===== config.mk =====
export PLATFORM = ihp-sg13g2
export DESIGN_NAME = vga_fb_arbiter_flat
export DESIGN_NICKNAME = d
export VERILOG_FILES = /design/src/rtl/vga_fb_pkg.sv /design/src/rtl/vga_fb_arbiter_if.sv /design/src/rtl/fb_addr_map.sv /design/src/rtl/vga_fb_arbiter.sv /design/src/flat_wrapper.sv
export SDC_FILE = /design/constraint.sdc
export NUM_CORES = 1
export LEC_CHECK = 0
export BUFFER_PORTS_ARGS = -buffer_cell sg13g2_buf_2
export CAP_MARGIN = 20
export CELL_PAD_IN_SITES_DETAIL_PLACEMENT = 1
export CELL_PAD_IN_SITES_GLOBAL_PLACEMENT = 1
export CORE_UTILIZATION = 42
export CTS_BUF_LIST = sg13g2_buf_16
export DETAILED_ROUTE_END_ITERATION = 8
export PLACE_DENSITY_LB_ADDON = 0.15
export SYNTH_ARGS = -nofsm -noshare
export SYNTH_HDL_FRONTEND = slang
export SYNTH_SLANG_ARGS = --single-unit
export TNS_END_PERCENT = 10

===== constraint.sdc =====
create_clock -name clk -period 2.5 [get_ports clk]
set_input_delay 0.25 -clock clk [delete_from_list [all_inputs] [get_ports clk]]
set_output_delay 0.25 -clock clk [all_outputs]
set_load 0.02 [all_outputs]

===== src/rtl/vga_fb_pkg.sv =====
// Shared types and default geometry for the frame-buffer arbiter and its users.
// Holds the image/pixel/offset widths, the {bank, offset} address struct, the
// read-pipeline tag and the grant encoding.
package vga_fb_pkg;

    localparam int unsigned IMG_W       = 320;
    localparam int unsigned IMG_H       = 240;
    localparam int unsigned SCALE_SHIFT = 1;
    localparam int unsigned PIX_W       = 4;
    localparam int unsigned OFF_W       = 17;
    localparam int unsigned COORD_W     = 10;
    localparam int unsigned ADDR_W      = OFF_W + 1;

    typedef logic [PIX_W-1:0]   pix_t;
    typedef logic [COORD_W-1:0] coord_t;
    typedef logic [OFF_W-1:0]   offset_t;

    typedef struct packed {
        logic    bank;
        offset_t offset;
    } fb_addr_t;

    typedef enum logic [1:0] {
        TAG_NONE,
        TAG_DISP,
        TAG_CONV
    } rd_tag_t;

    typedef enum logic [1:0] {
        GNT_NONE,
        GNT_DISP,
        GNT_WR,
        GNT_RD
    } grant_t;

endpackage


===== src/rtl/vga_fb_arbiter_if.sv =====
// Bus bundle between the frame-buffer arbiter, its requesters and the BRAM.
// slave  : arbiter view (requests and mem_rdata in; grants, responses, mem_* out).
// master : requester/BRAM view (the mirror image).
interface vga_fb_arbiter_if;
    import vga_fb_pkg::*;

    logic     display_enable;
    logic     disp_req;
    coord_t   disp_x;
    coord_t   disp_y;
    pix_t     disp_pixel;
    logic     disp_valid;

    logic     conv_wr_req;
    fb_addr_t conv_wr_addr;
    pix_t     conv_wr_data;
    logic     conv_wr_ack;

    logic     conv_rd_req;
    fb_addr_t conv_rd_addr;
    logic     conv_rd_ack;
    pix_t     conv_rd_data;
    logic     conv_rd_valid;

    logic     swap_req;
    logic     swap_done;
    logic     front_sel;

    logic     mem_en;
    logic     mem_we;
    fb_addr_t mem_addr;
    pix_t     mem_wdata;
    pix_t     mem_rdata;

    modport slave (
        input  display_enable, disp_req, disp_x, disp_y,
        input  conv_wr_req, conv_wr_addr, conv_wr_data,
        input  conv_rd_req, conv_rd_addr,
        input  swap_req, mem_rdata,
        output disp_pixel, disp_valid,
        output conv_wr_ack, conv_rd_ack, conv_rd_data, conv_rd_valid,
        output swap_done, front_sel,
        output mem_en, mem_we, mem_addr, mem_wdata
    );

    modport master (
        output display_enable, disp_req, disp_x, disp_y,
        output conv_wr_req, conv_wr_addr, conv_wr_data,
        output conv_rd_req, conv_rd_addr,
        output swap_req, mem_rdata,
        input  disp_pixel, disp_valid,
        input  conv_wr_ack, conv_rd_ack, conv_rd_data, conv_rd_valid,
        input  swap_done, front_sel,
        input  mem_en, mem_we, mem_addr, mem_wdata
    );

endinterface


===== src/rtl/fb_addr_map.sv =====
// Combinational screen (x, y) to stored-image offset mapping.
// x, y       : screen coordinates
// in_image_c : downscaled coordinate lies inside the stored image
// offset_c   : row-major offset (y >> S) * IMG_W + (x >> S); meaningless when !in_image_c
module fb_addr_map #(
    parameter int unsigned IMG_W       = vga_fb_pkg::IMG_W,
    parameter int unsigned IMG_H       = vga_fb_pkg::IMG_H,
    parameter int unsigned SCALE_SHIFT = vga_fb_pkg::SCALE_SHIFT
) (
    input  vga_fb_pkg::coord_t  x,
    input  vga_fb_pkg::coord_t  y,
    output logic                in_image_c,
    output vga_fb_pkg::offset_t offset_c
);

    localparam int unsigned OFF_W = $bits(vga_fb_pkg::offset_t);

    vga_fb_pkg::coord_t x_img;
    vga_fb_pkg::coord_t y_img;

    assign x_img = x >> SCALE_SHIFT;
    assign y_img = y >> SCALE_SHIFT;

    assign in_image_c = (32'(x_img) < IMG_W) && (32'(y_img) < IMG_H);
    // IMG_W is a constant, so the multiply folds to shift-and-add
    assign offset_c   = OFF_W'(y_img) * OFF_W'(IMG_W) + OFF_W'(x_img);

endmodule


===== src/rtl/vga_fb_arbiter.sv =====
// Single-port frame-buffer BRAM arbiter: display fetch > conv write > conv read,
// plus front/back bank selection with swaps applied at frame start.
// clk, reset : 100 MHz clock, asynchronous active-low reset
// bus        : display fetch, conv read/write ports, swap control and BRAM port
module vga_fb_arbiter
    import vga_fb_pkg::*;
(
    input  logic           clk,
    input  logic           reset,
    vga_fb_arbiter_if.slave bus
);

    logic     in_image_c;
    offset_t  disp_off_c;
    logic     disp_hit_c;
    logic     frame_start_c;
    logic     swap_now_c;
    fb_addr_t disp_addr_c;
    grant_t   grant_c;

    logic     swap_pending;
    rd_tag_t  tag1;
    rd_tag_t  tag2;
    logic     miss1;
    logic     miss2;

    fb_addr_map #(
        .IMG_W       (IMG_W),
        .IMG_H       (IMG_H),
        .SCALE_SHIFT (SCALE_SHIFT)
    ) u_addr_map (
        .x          (bus.disp_x),
        .y          (bus.disp_y),
        .in_image_c (in_image_c),
        .offset_c   (disp_off_c)
    );

    assign disp_hit_c    = bus.disp_req && bus.display_enable && in_image_c;
    assign frame_start_c = bus.disp_req && (bus.disp_x == '0) && (bus.disp_y == '0);
    // A swap_req arriving on the frame-start cycle itself applies immediately
    assign swap_now_c    = frame_start_c && (swap_pending || bus.swap_req);
    assign disp_addr_c   = '{bank: bus.front_sel ^ swap_now_c, offset: disp_off_c};

    // Fixed-priority grant
    always_comb begin
        grant_c = GNT_NONE;
        if (disp_hit_c) begin
            grant_c = GNT_DISP;
        end else if (bus.conv_wr_req) begin
            grant_c = GNT_WR;
        end else if (bus.conv_rd_req) begin
            grant_c = GNT_RD;
        end
    end

    assign bus.conv_wr_ack  = (grant_c == GNT_WR);
    assign bus.conv_rd_ack  = (grant_c == GNT_RD);
    // Read data arrives straight from the BRAM; zeroed outside its valid pulse
    assign bus.conv_rd_data = bus.conv_rd_valid ? bus.mem_rdata : '0;

    // Issue stage: register the granted access onto the BRAM port
    always_ff @(posedge clk or negedge reset) begin
        if (!reset) begin
            bus.mem_en    <= 1'b0;
            bus.mem_we    <= 1'b0;
            bus.mem_addr  <= '0;
            bus.mem_wdata <= '0;
            tag1          <= TAG_NONE;
            miss1         <= 1'b0;
        end else begin
            bus.mem_en <= (grant_c != GNT_NONE);
            bus.mem_we <= (grant_c == GNT_WR);
            tag1       <= TAG_NONE;
            miss1      <= bus.disp_req && !disp_hit_c;
            case (grant_c)
                GNT_DISP: begin
                    bus.mem_addr <= disp_addr_c;
                    tag1         <= TAG_DISP;
                end
                GNT_WR: begin
                    bus.mem_addr  <= bus.conv_wr_addr;
                    bus.mem_wdata <= bus.conv_wr_data;
                end
                GNT_RD: begin
                    bus.mem_addr <= bus.conv_rd_addr;
                    tag1         <= TAG_CONV;
                end
                default: ;
            endcase
        end
    end

    // Return stage: route mem_rdata by tag; display misses still emit a black pixel
    always_ff @(posedge clk or negedge reset) begin
        if (!reset) begin
            tag2              <= TAG_NONE;
            miss2             <= 1'b0;
            bus.conv_rd_valid <= 1'b0;
            bus.disp_valid    <= 1'b0;
            bus.disp_pixel    <= '0;
        end else begin
            tag2              <= tag1;
            miss2             <= miss1;
            bus.conv_rd_valid <= (tag1 == TAG_CONV);
            bus.disp_valid    <= (tag2 == TAG_DISP) || miss2;
            if (tag2 == TAG_DISP) begin
                bus.disp_pixel <= bus.mem_rdata;
            end else if (miss2) begin
                bus.disp_pixel <= '0;
            end
        end
    end

    // Bank swap: repeated requests collapse into one pending toggle
    always_ff @(posedge clk or negedge reset) begin
        if (!reset) begin
            bus.front_sel <= 1'b0;
            bus.swap_done <= 1'b0;
            swap_pending  <= 1'b0;
        end else begin
            bus.swap_done <= swap_now_c;
            if (swap_now_c) begin
                bus.front_sel <= ~bus.front_sel;
                swap_pending  <= 1'b0;
            end else if (bus.swap_req) begin
                swap_pending <= 1'b1;
            end
        end
    end

endmodule

===== src/flat_wrapper.sv =====
// flat-port wrapper written by rule: the top's interface ports become plain ports
module vga_fb_arbiter_flat import vga_fb_pkg::*;
  (clk, reset, bus_display_enable, bus_disp_req, bus_disp_x, bus_disp_y, bus_conv_wr_req, bus_conv_wr_addr, bus_conv_wr_data, bus_conv_rd_req, bus_conv_rd_addr, bus_swap_req, bus_mem_rdata, bus_disp_pixel, bus_disp_valid, bus_conv_wr_ack, bus_conv_rd_ack, bus_conv_rd_data, bus_conv_rd_valid, bus_swap_done, bus_front_sel, bus_mem_en, bus_mem_we, bus_mem_addr, bus_mem_wdata);
  vga_fb_arbiter_if bus_i ();
  input  logic clk;
  input  logic reset;
  input wire logic [$bits(bus_i.display_enable)-1:0] bus_display_enable;
  input wire logic [$bits(bus_i.disp_req)-1:0] bus_disp_req;
  input wire logic [$bits(bus_i.disp_x)-1:0] bus_disp_x;
  input wire logic [$bits(bus_i.disp_y)-1:0] bus_disp_y;
  input wire logic [$bits(bus_i.conv_wr_req)-1:0] bus_conv_wr_req;
  input wire logic [$bits(bus_i.conv_wr_addr)-1:0] bus_conv_wr_addr;
  input wire logic [$bits(bus_i.conv_wr_data)-1:0] bus_conv_wr_data;
  input wire logic [$bits(bus_i.conv_rd_req)-1:0] bus_conv_rd_req;
  input wire logic [$bits(bus_i.conv_rd_addr)-1:0] bus_conv_rd_addr;
  input wire logic [$bits(bus_i.swap_req)-1:0] bus_swap_req;
  input wire logic [$bits(bus_i.mem_rdata)-1:0] bus_mem_rdata;
  output wire logic [$bits(bus_i.disp_pixel)-1:0] bus_disp_pixel;
  output wire logic [$bits(bus_i.disp_valid)-1:0] bus_disp_valid;
  output wire logic [$bits(bus_i.conv_wr_ack)-1:0] bus_conv_wr_ack;
  output wire logic [$bits(bus_i.conv_rd_ack)-1:0] bus_conv_rd_ack;
  output wire logic [$bits(bus_i.conv_rd_data)-1:0] bus_conv_rd_data;
  output wire logic [$bits(bus_i.conv_rd_valid)-1:0] bus_conv_rd_valid;
  output wire logic [$bits(bus_i.swap_done)-1:0] bus_swap_done;
  output wire logic [$bits(bus_i.front_sel)-1:0] bus_front_sel;
  output wire logic [$bits(bus_i.mem_en)-1:0] bus_mem_en;
  output wire logic [$bits(bus_i.mem_we)-1:0] bus_mem_we;
  output wire logic [$bits(bus_i.mem_addr)-1:0] bus_mem_addr;
  output wire logic [$bits(bus_i.mem_wdata)-1:0] bus_mem_wdata;
  assign bus_i.display_enable = bus_display_enable;
  assign bus_i.disp_req = bus_disp_req;
  assign bus_i.disp_x = bus_disp_x;
  assign bus_i.disp_y = bus_disp_y;
  assign bus_i.conv_wr_req = bus_conv_wr_req;
  assign bus_i.conv_wr_addr = bus_conv_wr_addr;
  assign bus_i.conv_wr_data = bus_conv_wr_data;
  assign bus_i.conv_rd_req = bus_conv_rd_req;
  assign bus_i.conv_rd_addr = bus_conv_rd_addr;
  assign bus_i.swap_req = bus_swap_req;
  assign bus_i.mem_rdata = bus_mem_rdata;
  assign bus_disp_pixel = bus_i.disp_pixel;
  assign bus_disp_valid = bus_i.disp_valid;
  assign bus_conv_wr_ack = bus_i.conv_wr_ack;
  assign bus_conv_rd_ack = bus_i.conv_rd_ack;
  assign bus_conv_rd_data = bus_i.conv_rd_data;
  assign bus_conv_rd_valid = bus_i.conv_rd_valid;
  assign bus_swap_done = bus_i.swap_done;
  assign bus_front_sel = bus_i.front_sel;
  assign bus_mem_en = bus_i.mem_en;
  assign bus_mem_we = bus_i.mem_we;
  assign bus_mem_addr = bus_i.mem_addr;
  assign bus_mem_wdata = bus_i.mem_wdata;
  vga_fb_arbiter u_core (.clk(clk), .reset(reset), .bus(bus_i));
endmodule

== Word-level counts from Yosys, hierarchy flattened ==
Index checks and enable logic that the tools add are counted.

* Multiply operators: 1
* Add/subtract/negate cells: 1
* Shifts and indexed selects: 0
* Divide/modulo/power cells: 0
* $lt $le $gt $ge: 2
* Bitwise operators: 2
* Multiplexer cells: 10
* Equality and inequality tests: 5
* Reductions and logical operators: 16

{| class="wikitable"
|+ Operators by type and width
! operator !! number
|-
| 18-bit case mux with 3 select lines || 1
|-
| 10-bit zero test || 2
|-
| 17-bit by 9-bit adder with 17-bit output || 1
|-
| 4-bit 2-to-1 mux || 3
|-
| 9-bit by 3-bit multiplier with 11-bit output, second input constant || 1
|-
| 9-bit by 8-bit less-than comparator with 1-bit output, second input constant || 1
|-
| 9-bit less-than comparator, second input constant || 1
|-
| 1-bit logical AND || 7
|-
| 2-bit == test, second input constant || 3
|-
| 2-bit 2-to-1 mux || 3
|-
| 2-bit nonzero test || 3
|-
| 2-bit by 1-bit == test with 1-bit output, second input constant || 2
|-
| 2-bit case mux with 2 select lines || 1
|-
| 3-bit nonzero test || 1
|-
| 1-bit logical OR || 2
|-
| 1-bit 2-to-1 mux || 2
|-
| 1-bit zero test || 1
|-
| 1-bit inverter || 1
|-
| 1-bit bitwise XOR || 1
|}

* Memories kept: 0
* Output and inout port bits: 38
* Input bits: 71
* Flip-flop bits (word level): 39
* Bits in latches: 0
* ROM bits: 0
* RAM bits: 0

== Logic depth before layout (Yosys ltp) ==
Gate-level depths: netlist of run 1.

* Depth in word-level cells: 6
* Gate-level depth with buffers: 11
* Depth with buffers taken out: 8

== Cells and area by module ==
From an unflattened synthesis of run 1, not the netlist that was laid out.

* Cells, all modules: 363
* Area total of the unflattened synthesis: 5226.9 um2

{| class="wikitable"
|+ Modules (own cells, without submodules)
! module !! cells an instance !! area an instance (um2) !! times used !! sequential area each (um2)
|-
| vga_fb_arbiter || 183 || 3440.1 || 1 || 1910.6
|-
| fb_addr_map || 180 || 1786.9 || 1 || 0.0
|}

== Worst setup path before layout of run 1 ==
OpenSTA, ideal clock, no wires.

* Path kind: input-to-reg
* Start point: input bus_disp_y[2]
* End point: register, netlist name u_core.bus.mem_addr[15]
* Stages: 9
* Data arrival time: 1330 ps
* Setup time: 127 ps
* Required time: 2373 ps
* Setup slack: 1043 ps
* Path through: buf_16 > or3_1 > a22oi_1 > o21ai_1 > a221oi_1 > xnor2_1 > nand4_1 > mux2_1 > o21ai_1

* Word-level cells in the longest chain between the ends: 6
* Elaborated cells on any way between the ends: 11
* Those cells by class: add/sub (1); mul (1); order compare (1); eq/ne (3); mux (2); reduce/logical (3)

{| class="wikitable"
|+ RTL lines
! item !! line !! text
|-
| from (decl) || flat_wrapper.sv:10 || <nowiki>input wire logic [$bits(bus_i.disp_y)-1:0] bus_disp_y;</nowiki>
|-
| branches (longest 6 deep; another with 17-bit by 9-bit adder with 17-bit output) || - ||
|}

Parallel ways; which one is timed is not known.
A chain may end at the register's enable or synchronous reset.

== Worst setup path in the final report of run 1 ==
* Start point: input bus_disp_y[5]
* End point: output bus_conv_rd_ack

* Word-level cells in the longest chain between the ends: 5

{| class="wikitable"
|+ RTL lines
! item !! line !! text
|-
| 9-bit by 8-bit less-than comparator with 1-bit output || fb_addr_map.sv:24 || <nowiki>assign in_image_c = (32'(x_img) < IMG_W) && (32'(y_img) < IMG_H);</nowiki>
|-
| 1-bit logical AND || fb_addr_map.sv:24 ||
|-
| 1-bit logical AND || vga_fb_arbiter.sv:38 || <nowiki>assign disp_hit_c = bus.disp_req && bus.display_enable && in_image_c;</nowiki>
|-
| 2-bit 2-to-1 mux || vga_fb_arbiter.sv:47 || <nowiki>if (disp_hit_c) begin</nowiki>
|-
| 2-bit == test || vga_fb_arbiter.sv:57 || <nowiki>assign bus.conv_rd_ack = (grant_c == GNT_RD);</nowiki>
|-
| to (decl) || flat_wrapper.sv:21 || <nowiki>output wire logic [$bits(bus_i.conv_rd_ack)-1:0] bus_conv_rd_ack;</nowiki>
|}

Every way passes these cells.

==> flow_summary_export.csv, run 1 <==
group,metric,value,unit
grt,gr-usage-all-layers,8.031,%
grt,grt_pass1_vias,2758,
sta,slew_viol_final,0,
critical_path,required,2.25,ns
die,fp.dieW,142.2,µm
critical_path,cp-start-kind,"input pin",
route,num_vias,2560,
sta,setup_violations,0,
min_path,hp-class,"register to register",
route,ant_nets,0,
route,drt-initial-drc-count,100,
sta,worstMarginPinSlew,0.2988,ns
layout,design.final.nets,525,
grt,grt_pass1_wl,18190,µm
yosys,synth-compound-area-share,16.85,%
placement,dp_slack,0.6009,ns
cts,h-tree-depth,3,
cts,clkSinkCount,39,
cts,cts_resized,0,
yosys,ys_types,29,
critical_path,path_cells,"buf_2 > buf_1 > buf_1 > nand2_1 > or2_1 > nand4_1 > inv_1 > nor2_1 > and2_1 > buf_2",
critical_path,crit_type,"input pin to output pin",
die,core_area,0.01088,mm²
sta,setup_slack,0.6061,ns
cts,cts_setup_buffers,0,
die,io_pins,109,
cts,cts_tree,"done",
sta,rsz0062_at_grt,"no",
sta,finalClockSkew,0.001426,ns
critical_path,endpoint_kind,"output pin",
grt,grt_max_degree,9,
yosys,synth-simple-area-share,22.57,%
power_and_ir_drop,vdd_drop_max,5.201,mV
placement,hpwl,9923,µm
critical_path,max_stage_delay,0.28,ns
flow_run,drv_cap,0,
sta,period_minus_slack,1.894,ns
sta,slew-limit-headroom,88.08,%
outcome,outcome,"finished clean",
sta,tns,0,ns
yosys,synth_mux_area_share,5.265,%
cts,clock_latency,0.16,ns
route,wl,11910,µm
route,routedWlPerCell,26.28,µm
cts,cts_hold_buf,0,
yosys,yosys_warnings,1,
placement,placed_area,0.005708,mm²
layout,final_cell_mix,"buf_2, nand2_1, a21oi_1",
yosys,synth_area_per_cell,14.84,µm²
yosys,netlist_instances,325,
critical_path,worst-path-max-fanout,8,
yosys,ys_ff_latch,39,
sta,period_share,75.75,%
yosys,synth_nets,396,
sta,fmax,528.0,MHz
route,drt-pass1-iter-count,4,
sta,finalHoldViolCount,0,
die,dieArea,0.02021,mm²
die,well_tap_count,0,
die,num_rows,27,
yosys,netlist_area,0.004824,mm²
power_and_ir_drop,p_leak,290.0,nW
layout,layout-drive-gt1-share,26.27,%
cts,cts-root-buf,"buf_16",
route,viasPerCell,5.651,
route,drc_errors,0,
grt,antenna_found_initial,0,
placement,gp_congestion,0.4661,
layout,stdcell_area,0.006122,mm²
layout,n_antenna_cell,0,
cts,clock_tree.buffer_depth,2,
die,fp.dieH,142.2,µm
grt,overflow,0,
yosys,seq_area_frac_synth,39.60,%
cts,cts_made_buffers,9,
critical_path,r2r_setup_slack,1.60,ns
critical_path,worstPathArrival,1.64,ns
layout,area_growth,26.89,%
layout,final_common_cell,"buf_2",
sta,drv_fanout,0,
placement,placed_cells,443,
cts,cts.clk_slew.worst_paths,0.02,ns
critical_path,slowest_stage,"nand4_1",
placement,numPortBuffers,108,
power_and_ir_drop,power.density,317.3,mW/mm²
layout,stdcell_count,453,
sta,whs,0.1902,ns
yosys,synth-xor-area-share,7.522,%
yosys,synth_comb_area_leader,"simple AND/OR/NAND/NOR gates",
die,initial_core_util,44.36,%
[state kept, by name, summed over array words and instances, names as in the netlist, 2 cells and up]
signal,flops
u_core.bus.disp_pixel,4
u_core.bus.mem_addr,18
u_core.bus.mem_wdata,4
u_core.tag1,2
u_core.tag2,2
[final cells by class]
| cell class | instances | area, µm² |
|---|---|---|
| multi-input cells | 253 | 2518 |
| flip-flops and latches | 39 | 1911 |
| clock inverters | 1 | 5.443 |
| inverters | 8 | 43.55 |
| fillers | 782 | 4754 |
| repair buffers | 143 | 1236 |
| clock buffers | 9 | 408.2 |
[power breakdown]
part           switching [W]  internal [W]
Combinational       0.000167      0.000141
Sequential         0.0000153      0.000894
Clock               0.000201      0.000523
[metal layers]
layer / wire (µm) / track usage, % / share of wire (%) / up-vias
Metal1: - / - / - / 1389
Metal2: 6831 / 21.00 / 57 / 1165
Metal3: 5043 / 12.15 / 42 / 6
Metal4: 32 / 0 / 0.27 / 0
Metal5: 0 / 0 / 0 / -
[worst paths after layout]
check / start / to / cells after the start
max: bus_disp_y[5] / bus_conv_rd_ack / 10
min: u_core.miss1 / u_core.miss2 / 0
max reg2reg: u_core.swap_pending / u_core.bus.mem_addr[17] / 6
min reg2reg: u_core.miss1 / u_core.miss2 / 0
max in group asynchronous: reset / u_core.bus.mem_wdata[3] / 4
min in group asynchronous: reset / u_core.bus.mem_addr[6] / 1
[worst max-delay path, delay by kind of cell]
kind,cells,cell delay (ns)
AND/OR/NAND/NOR,5,0.68
buffers and inverters,5,0.70
[through the flow]
stage / power, W / util, %
2_1_floorplan: 0.001108 / -
3_3_place_gp: 0.001214 / 52.49
3_5_place_dp: 0.001223 / 52.49
4_1_cts: 0.001952 / 56.29
5_1_grt: 0.002010 / 56.29
6_report: 0.001943 / 56.29
[Yosys cell counts]
cell / count / share of area [%]
a21o_1: 4 / 1.1
a21oi_1: 40 / 7.5
a221oi_1: 4 / 1.2
a22oi_1: 3 / 0.67
and2_1: 7 / 1.3
and3_1: 1 / 0.26
buf_1: 11 / 1.7
buf_16: 1 / 0.94
buf_2: 3 / 0.56
buf_4: 4 / 1.2
buf_8: 6 / 2.9
dfrbpq_1: 39 / 40
inv_1: 8 / 0.90
mux2_1: 14 / 5.3
nand2_1: 46 / 6.9
nand2b_1: 14 / 2.6
nand3_1: 6 / 1.1
nand3b_1: 2 / 0.53
nand4_1: 4 / 0.90
nor2_1: 16 / 2.4
nor2b_1: 21 / 3.9
nor2b_2: 1 / 0.26
nor3_1: 5 / 0.94
nor4_1: 3 / 0.68
o21ai_1: 34 / 6.4
or2_1: 2 / 0.38
or3_1: 1 / 0.26
xnor2_1: 21 / 6.3
xor2_1: 4 / 1.2
[cells by family after synthesis]
logic type	Yosys count
simple gates	129
compound gates	85
flops	39
buf+inv	33
xor+xnor	25
mux	14
Power figures use the tool's default switching activity.
==> run 2: changes to the inputs <==
Settings changed: ABC_AREA from default to 1, CORE_UTILIZATION 42 to 33.
Clock period 2.5 ns to 1.69 ns, I/O delays scaled along.
==> run 2 against run 1 <==
Effect of this change:
- global-route usage decreased by 1.5 points
- flip-flop and latch count stayed put
- sequential share of layout area grew 3.2 points
- die area up 4.8%
- clock power grew 48%
- via count decreased by 14%
- largest cell class is now registers
==> flow_summary_export.csv, run 2 <==
group,metric,value,unit
yosys,netlist_instances,274,
cts,cts_tree,"done",
yosys,seq_area_frac_synth,47.35,%
sta,slew-limit-headroom,87.09,%
route,wl_metal4,54,µm
critical_path,worst-path-max-fanout,7,
route,viasPerCell,5.391,
yosys,netlist_area,0.004035,mm²
die,num_rows,28,
die,core_area,0.01163,mm²
critical_path,r2r-end,"u_core.bus.mem_addr[17]",
placement,dp_slack,0.1598,ns
critical_path,required,1.71,ns
critical_path,worstPathArrival,1.41,ns
die,initial_core_util,34.68,%
layout,reg_top3,"u_core.bus.mem_addr: 18 flops, u_core.bus.disp_pixel: 4 flops, u_core.bus.mem_wdata: 4 flops",
cts,clock_tree.buffer_depth,2,
die,dieArea,0.02119,mm²
layout,layout-drive-gt1-share,34.15,%
sta,finalClockSkew,0.003070,ns
grt,use_metal2,17.09,%
power_and_ir_drop,p_leak,377.6,nW
power_and_ir_drop,vdd_drop_max,10.65,mV
sta,fmax,720.1,MHz
sta,setup_slack,0.3013,ns
route,drt-initial-drc-count,70,
yosys,ys.flop_type,"dfrbpq_1",
grt,grt_pass1_vias,2385,
critical_path,r2r_start,"u_core.swap_pending",
critical_path,r2r_setup_slack,0.77,ns
layout,design.final.nets,479,
grt,top_usage_layer,"Metal2",
route,wl,10250,µm
yosys,synth_area_per_cell,14.73,µm²
critical_path,reg2reg_depth,5,
layout,largest_reg_flops,18,
route,wl_metal2,5932,µm
grt,metal3_usage,10.00,%
route,drt-pass1-iter-count,4,
grt,overflow,0,
die,well_tap_count,0,
yosys,synth_nets,345,
cts,cts_resized,0,
cts,cts.clk_slew.worst_paths,0.02,ns
yosys,ys_types,26,
min_path,hold_start,"bus_conv_rd_addr[0]",
cts,h-tree-depth,3,
placement,gp_congestion,0.5251,
grt,grt_max_degree,9,
sta,setup_violations,0,
layout,stdcell_area,0.005552,mm²
yosys,synth_common_cells,"inv_1, nand2_1, dfrbpq_1",
route,metal3WireLength,4267,µm
die,fp.dieH,145.6,µm
critical_path,crit_type,"input pin to register",
min_path,hp-class,"input pin to register",
route,routedWlPerCell,25.19,µm
flow_run,drv_cap,0,
grt,antenna_found_initial,0,
yosys,ys_ff_latch,39,
die,io_pins,109,
cts,cts_made_buffers,9,
cts,cts_hold_buf,0,
yosys,yosys_warnings,1,
critical_path,cp-start-kind,"input pin",
power_and_ir_drop,power.density,513.9,mW/mm²
layout,area_growth,37.59,%
sta,period_share,82.17,%
yosys,synth_top_cells_by_area,"dfrbpq_1, nand2_1, a221oi_1",
layout,final_cell_mix,"buf_2, inv_1, nand2_1",
cts,cts-root-buf,"buf_16",
placement,numPortBuffers,108,
layout,fin_util,47.72,%
outcome,outcome,"finished clean",
route,num_vias,2194,
sta,slew_viol_final,0,
cts,clkSinkCount,39,
yosys,netlist.area_leader.share,47.35,%
route,ant_nets,0,
route,drc_errors,0,
sta,worstMarginPinSlew,0.3238,ns
cts,clock_latency,0.16,ns
yosys,synth.largest_area_cell,"dfrbpq_1",
sta,finalHoldViolCount,0,
power_and_ir_drop,total_power,0.002853,W
yosys,synthMostInstantiatedCell,"inv_1",
grt,gr-usage-all-layers,6.556,%
placement,placed_area,0.005138,mm²
min_path,holdPathStages,3,
sta,drv_fanout,0,
min_path,hold_end,"u_core.bus.mem_addr[0]",
critical_path,endpoint_kind,"register",
cts,cts_setup_buffers,0,
grt,grt_pass1_wl,15650,µm
die,fp.dieW,145.6,µm
sta,rsz0062_at_grt,"no",
layout,largest-register,"u_core.bus.mem_addr",
layout,n_antenna_cell,0,
grt,grtUsagemetal4,0,%
sta,period_minus_slack,1.389,ns
sta,tns,0,ns
placement,hpwl,8926,µm
layout,final_common_cell,"buf_2",
## run 2: changes by cell type after synthesis, moves of 13 or more
cell      delta
inv_1       +37
o21ai_1     -24
a21oi_1     -35
a221oi_1    +14
xnor2_1     -13
nand2_2     +13
nor2b_1     -17
## run 2: report_power, final
part           internal (W)  switching [W]  total (W)
registers           0.00134      0.0000257    0.00136
clock network      0.000774       0.000293    0.00107
logic              0.000181       0.000244   0.000425
## run 2: worst max-delay path by stage
| stage | from | endpoint | slack [ns] | cells after the start |
|---|---|---|---|---|
| finish | bus_disp_y[9] | u_core.bus.mem_addr[12] | 0.30 | 8 |
| global route | bus_disp_y[1] | u_core.bus.mem_addr[16] | 0.17 | 13 |
| CTS | bus_disp_y[9] | bus_conv_rd_ack | 0.32 | 9 |
| detailed placement | bus_disp_y[1] | u_core.bus.mem_addr[16] | 0.16 | 13 |
| global placement | bus_disp_y[1] | u_core.bus.mem_addr[16] | 0.17 | 13 |
| floorplan | bus_disp_y[1] | u_core.bus.mem_addr[16] | 0.43 | 12 |
## run 2: worst max-delay path, stage by stage
cell and delay, ns:
buf_2 0.09, nor2_1 0.11, nand2_1 0.08, nor3_1 0.27, nor2_1 0.21, buf_1 0.18, a221oi_1 0.21, a22oi_1 0.10
## run 2: cells by family (layout without fill, tap and decap cells)
| kind of cell | count (synthesis) | after routing | synth area share (%) |
|---|---|---|---|
| mux | 4 | 4 | 1.799 |
| xor+xnor | 14 | 14 | 5.037 |
| flops | 39 | 39 | 47.35 |
| simple gates | 118 | 118 | 24.55 |
| compound gates | 46 | 46 | 13.43 |
| buf+inv | 53 | 186 | 7.825 |
## run 2: through the flow
step                hold WS, ns  instances
floorplan                0.1836        274
global route             0.1865        407
finish                   0.1861        407
detailed placement       0.1859        397
global placement         0.1840        397
CTS                      0.1795        407
## run 2: layout make-up
| class | instances | area, µm² |
|---|---|---|
| clock inverter | 1 | 5.443 |
| fill | 835 | 6082 |
| sequential | 39 | 1911 |
| multi-input combinational | 182 | 1809 |
| clock buffer | 9 | 408.2 |
| inverter | 45 | 244.9 |
| timing repair buffer | 131 | 1174 |
## run 2: metal layers
layer	share of wire, %	vias up
Metal3	42	20
Metal5	0	-
Metal1	-	1208
Metal2	58	966
Metal4	0.53	0
==> run 3: changes to the inputs <==
Settings changed: CORE_UTILIZATION 33 to 36.
Clock period 1.69 ns to 1.3 ns, I/O delays scaled along.
==> run 3 against run 2 <==
Effect of this change:
- critical path depth rose by 6
- register-to-register slack got worse by 0.38 ns
- clock skew decreased by 0.0015 ns
- first-iteration DRC count up 110%
- critical endpoint is now u_core.bus.mem_addr[16]
==> flow_summary_export.csv, run 3 (synthesis results as in run 2) <==
group,metric,value,unit
cts,clock_latency,0.16,ns
critical_path,critPathBufInv,1,
die,well_tap_count,0,
die,initial_core_util,37.44,%
critical_path,path_delay_family,"simple AND/OR/NAND/NOR gates",
sta,setup_violations,0,
route,num_vias,2474,
layout,area_growth,54.14,%
die,dieArea,0.01984,mm²
die,fp.dieH,140.9,µm
layout,stdcell_area,0.006220,mm²
placement,gp_congestion,0.5106,
layout,regArea,0.001911,mm²
cts,cts.clk_slew.worst_paths,0.02,ns
placement,hpwl,9578,µm
critical_path,cp-start-kind,"input pin",
power_and_ir_drop,vdd_drop_max,9.516,mV
layout,fill_cells,779,
grt,grt_max_degree,9,
placement,numPortBuffers,108,
grt,overflow,0,
flow_run,drv_cap,0,
cts,clock_tree.buffer_depth,2,
route,viasPerCell,5.264,
sta,tns,0,ns
critical_path,path_cells,"buf_16 > nand2_2 > o21ai_1 > nand2_1 > nand2_2 > nand3_1 > nand2_2 > xnor2_1 > nor2_2 > nor2b_2 > nand3_1 > nand2_1 > nand3_1 > a21oi_1",
grt,gr-usage-all-layers,7.928,%
layout,design.final.nets,542,
route,drc_errors,0,
critical_path,max_stage_delay,0.12,ns
critical_path,required,1.33,ns
power_and_ir_drop,p_int,0.003045,W
power_and_ir_drop,p_seq_share,46.3,%
sta,rsz0062_at_grt,"yes",
layout,largest-register,"u_core.bus.mem_addr",
critical_path,crit_type,"input pin to register",
route,drt-initial-drc-count,144,
route,ant_nets,0,
power_and_ir_drop,power.density,615.1,mW/mm²
power_and_ir_drop,p_sw,0.0007811,W
sta,period_minus_slack,1.244,ns
die,io_pins,109,
route,wl,11560,µm
layout,final_common_cell,"buf_2",
min_path,hp-class,"input pin to register",
critical_path,endpoint_kind,"register",
critical_path,worst-path-max-fanout,4,
power_and_ir_drop,p_leak,279.2,nW
layout,final_cell_mix,"buf_2, buf_1, inv_1",
cts,cts-root-buf,"buf_16",
power_and_ir_drop,sw_frac_of_total,20.41,%
cts,cts_tree,"done",
route,routedWlPerCell,24.60,µm
power_and_ir_drop,combPwrFrac,17.1,%
placement,placed_area,0.005568,mm²
power_and_ir_drop,clkPwrFrac,36.6,%
power_and_ir_drop,total_power,0.003826,W
cts,clkSinkCount,39,
critical_path,slowest_stage,"o21ai_1",
sta,slew_viol_final,0,
layout,layout-drive-gt1-share,34.26,%
layout,largest_reg_flops,18,
die,core_area,0.01078,mm²
grt,antenna_found_initial,0,
route,drt-pass1-iter-count,4,
die,num_rows,27,
cts,cts_hold_buf,0,
sta,fmax,804.0,MHz
layout,multi_input_area,0.001869,mm²
grt,grt_pass1_vias,2661,
sta,finalHoldViolCount,0,
cts,h-tree-depth,3,
critical_path,worstPathArrival,1.28,ns
sta,slew-limit-headroom,90.55,%
outcome,outcome,"finished clean",
sta,worstMarginPinSlew,0.2371,ns
grt,grt_pass1_wl,17440,µm
sta,finalClockSkew,0.001581,ns
die,fp.dieW,140.9,µm
cts,cts_made_buffers,9,
sta,drv_fanout,0,
layout,n_antenna_cell,0,
sta,period_share,95.67,%
layout,reg_top3,"u_core.bus.mem_addr: 18 flops, u_core.bus.disp_pixel: 4 flops, u_core.bus.mem_wdata: 4 flops",
-- run 3: changes by cell type in the layout (fill, tap and decap cells not counted), moves of 4 or more --
cell,before,now
buf_1,19,71
buf_4,1,5
buf_8,1,6
nor2_1,25,21
nor2_2,3,7
-- run 3: worst min-delay path: stages --
cell	delay [ns]
buf_2	0.06
nand2_1	0.04
a22oi_1	0.05
-- run 3: worst paths after layout --
kind	depth (start not counted)	endpoint	slack (ns)	start
max	14	u_core.bus.mem_addr[16]	0.06	bus_disp_y[3]
min	3	u_core.bus.mem_addr[0]	0.15	bus_conv_rd_addr[0]
max reg2reg	5	u_core.bus.mem_addr[17]	0.39	u_core.swap_pending
min reg2reg	0	u_core.miss2	0.19	u_core.miss1
max in group asynchronous	2	u_core.bus.mem_addr[9]	0.77	reset
min in group asynchronous	1	u_core.bus.mem_addr[13]	0.22	reset
-- run 3: area by class of cell --
class                           count  area share [%]
Clock inverter                      1         0.08751
Timing Repair Buffer              194           28.65
Clock buffer                        9           6.564
Inverter                           45           3.938
Multi-Input combinational cell    182           30.05
Sequential cell                    39           30.72
-- run 3: through the flow --
stage	utilization, %	hold slack [ns]	std cells	worst slack (ns)
after floorplan	-	0.1836	274	0.07699
after global placement	51.67	0.1846	450	-0.1545
after detailed placement	51.67	0.1878	450	-0.1959
after CTS	55.64	0.1315	460	0.01552
after global routing	57.71	0.1398	470	-0.07585
final	57.71	0.1489	470	0.05626
-- run 3: metal layers --
layer	vias to the layer above	wire [µm]	global-route usage, %
Metal5	-	0	0
Metal4	0	139	0
Metal3	21	4471	11.24
Metal2	1119	6949	21.73
Metal1	1334	-	-
-- run 3: timing repair --
item | 4_1_cts | 5_1_grt
setup buffers | 0 | 10
pin swaps | 0 | 13
endpoints found under the setup margin | 2 | 15
gates resized for setup | 2 | 16
-- run 3: power by group through the flow --
stage,combinational (W),clock (W),sequential [W]
floorplan,0.000241,0,0.00184
global placement,0.000603,0,0.00178
detailed placement,0.000622,0,0.00178
CTS,0.000627,0.00141,0.00177
global route,0.000722,0.00146,0.00178
finish,0.000653,0.00140,0.00177
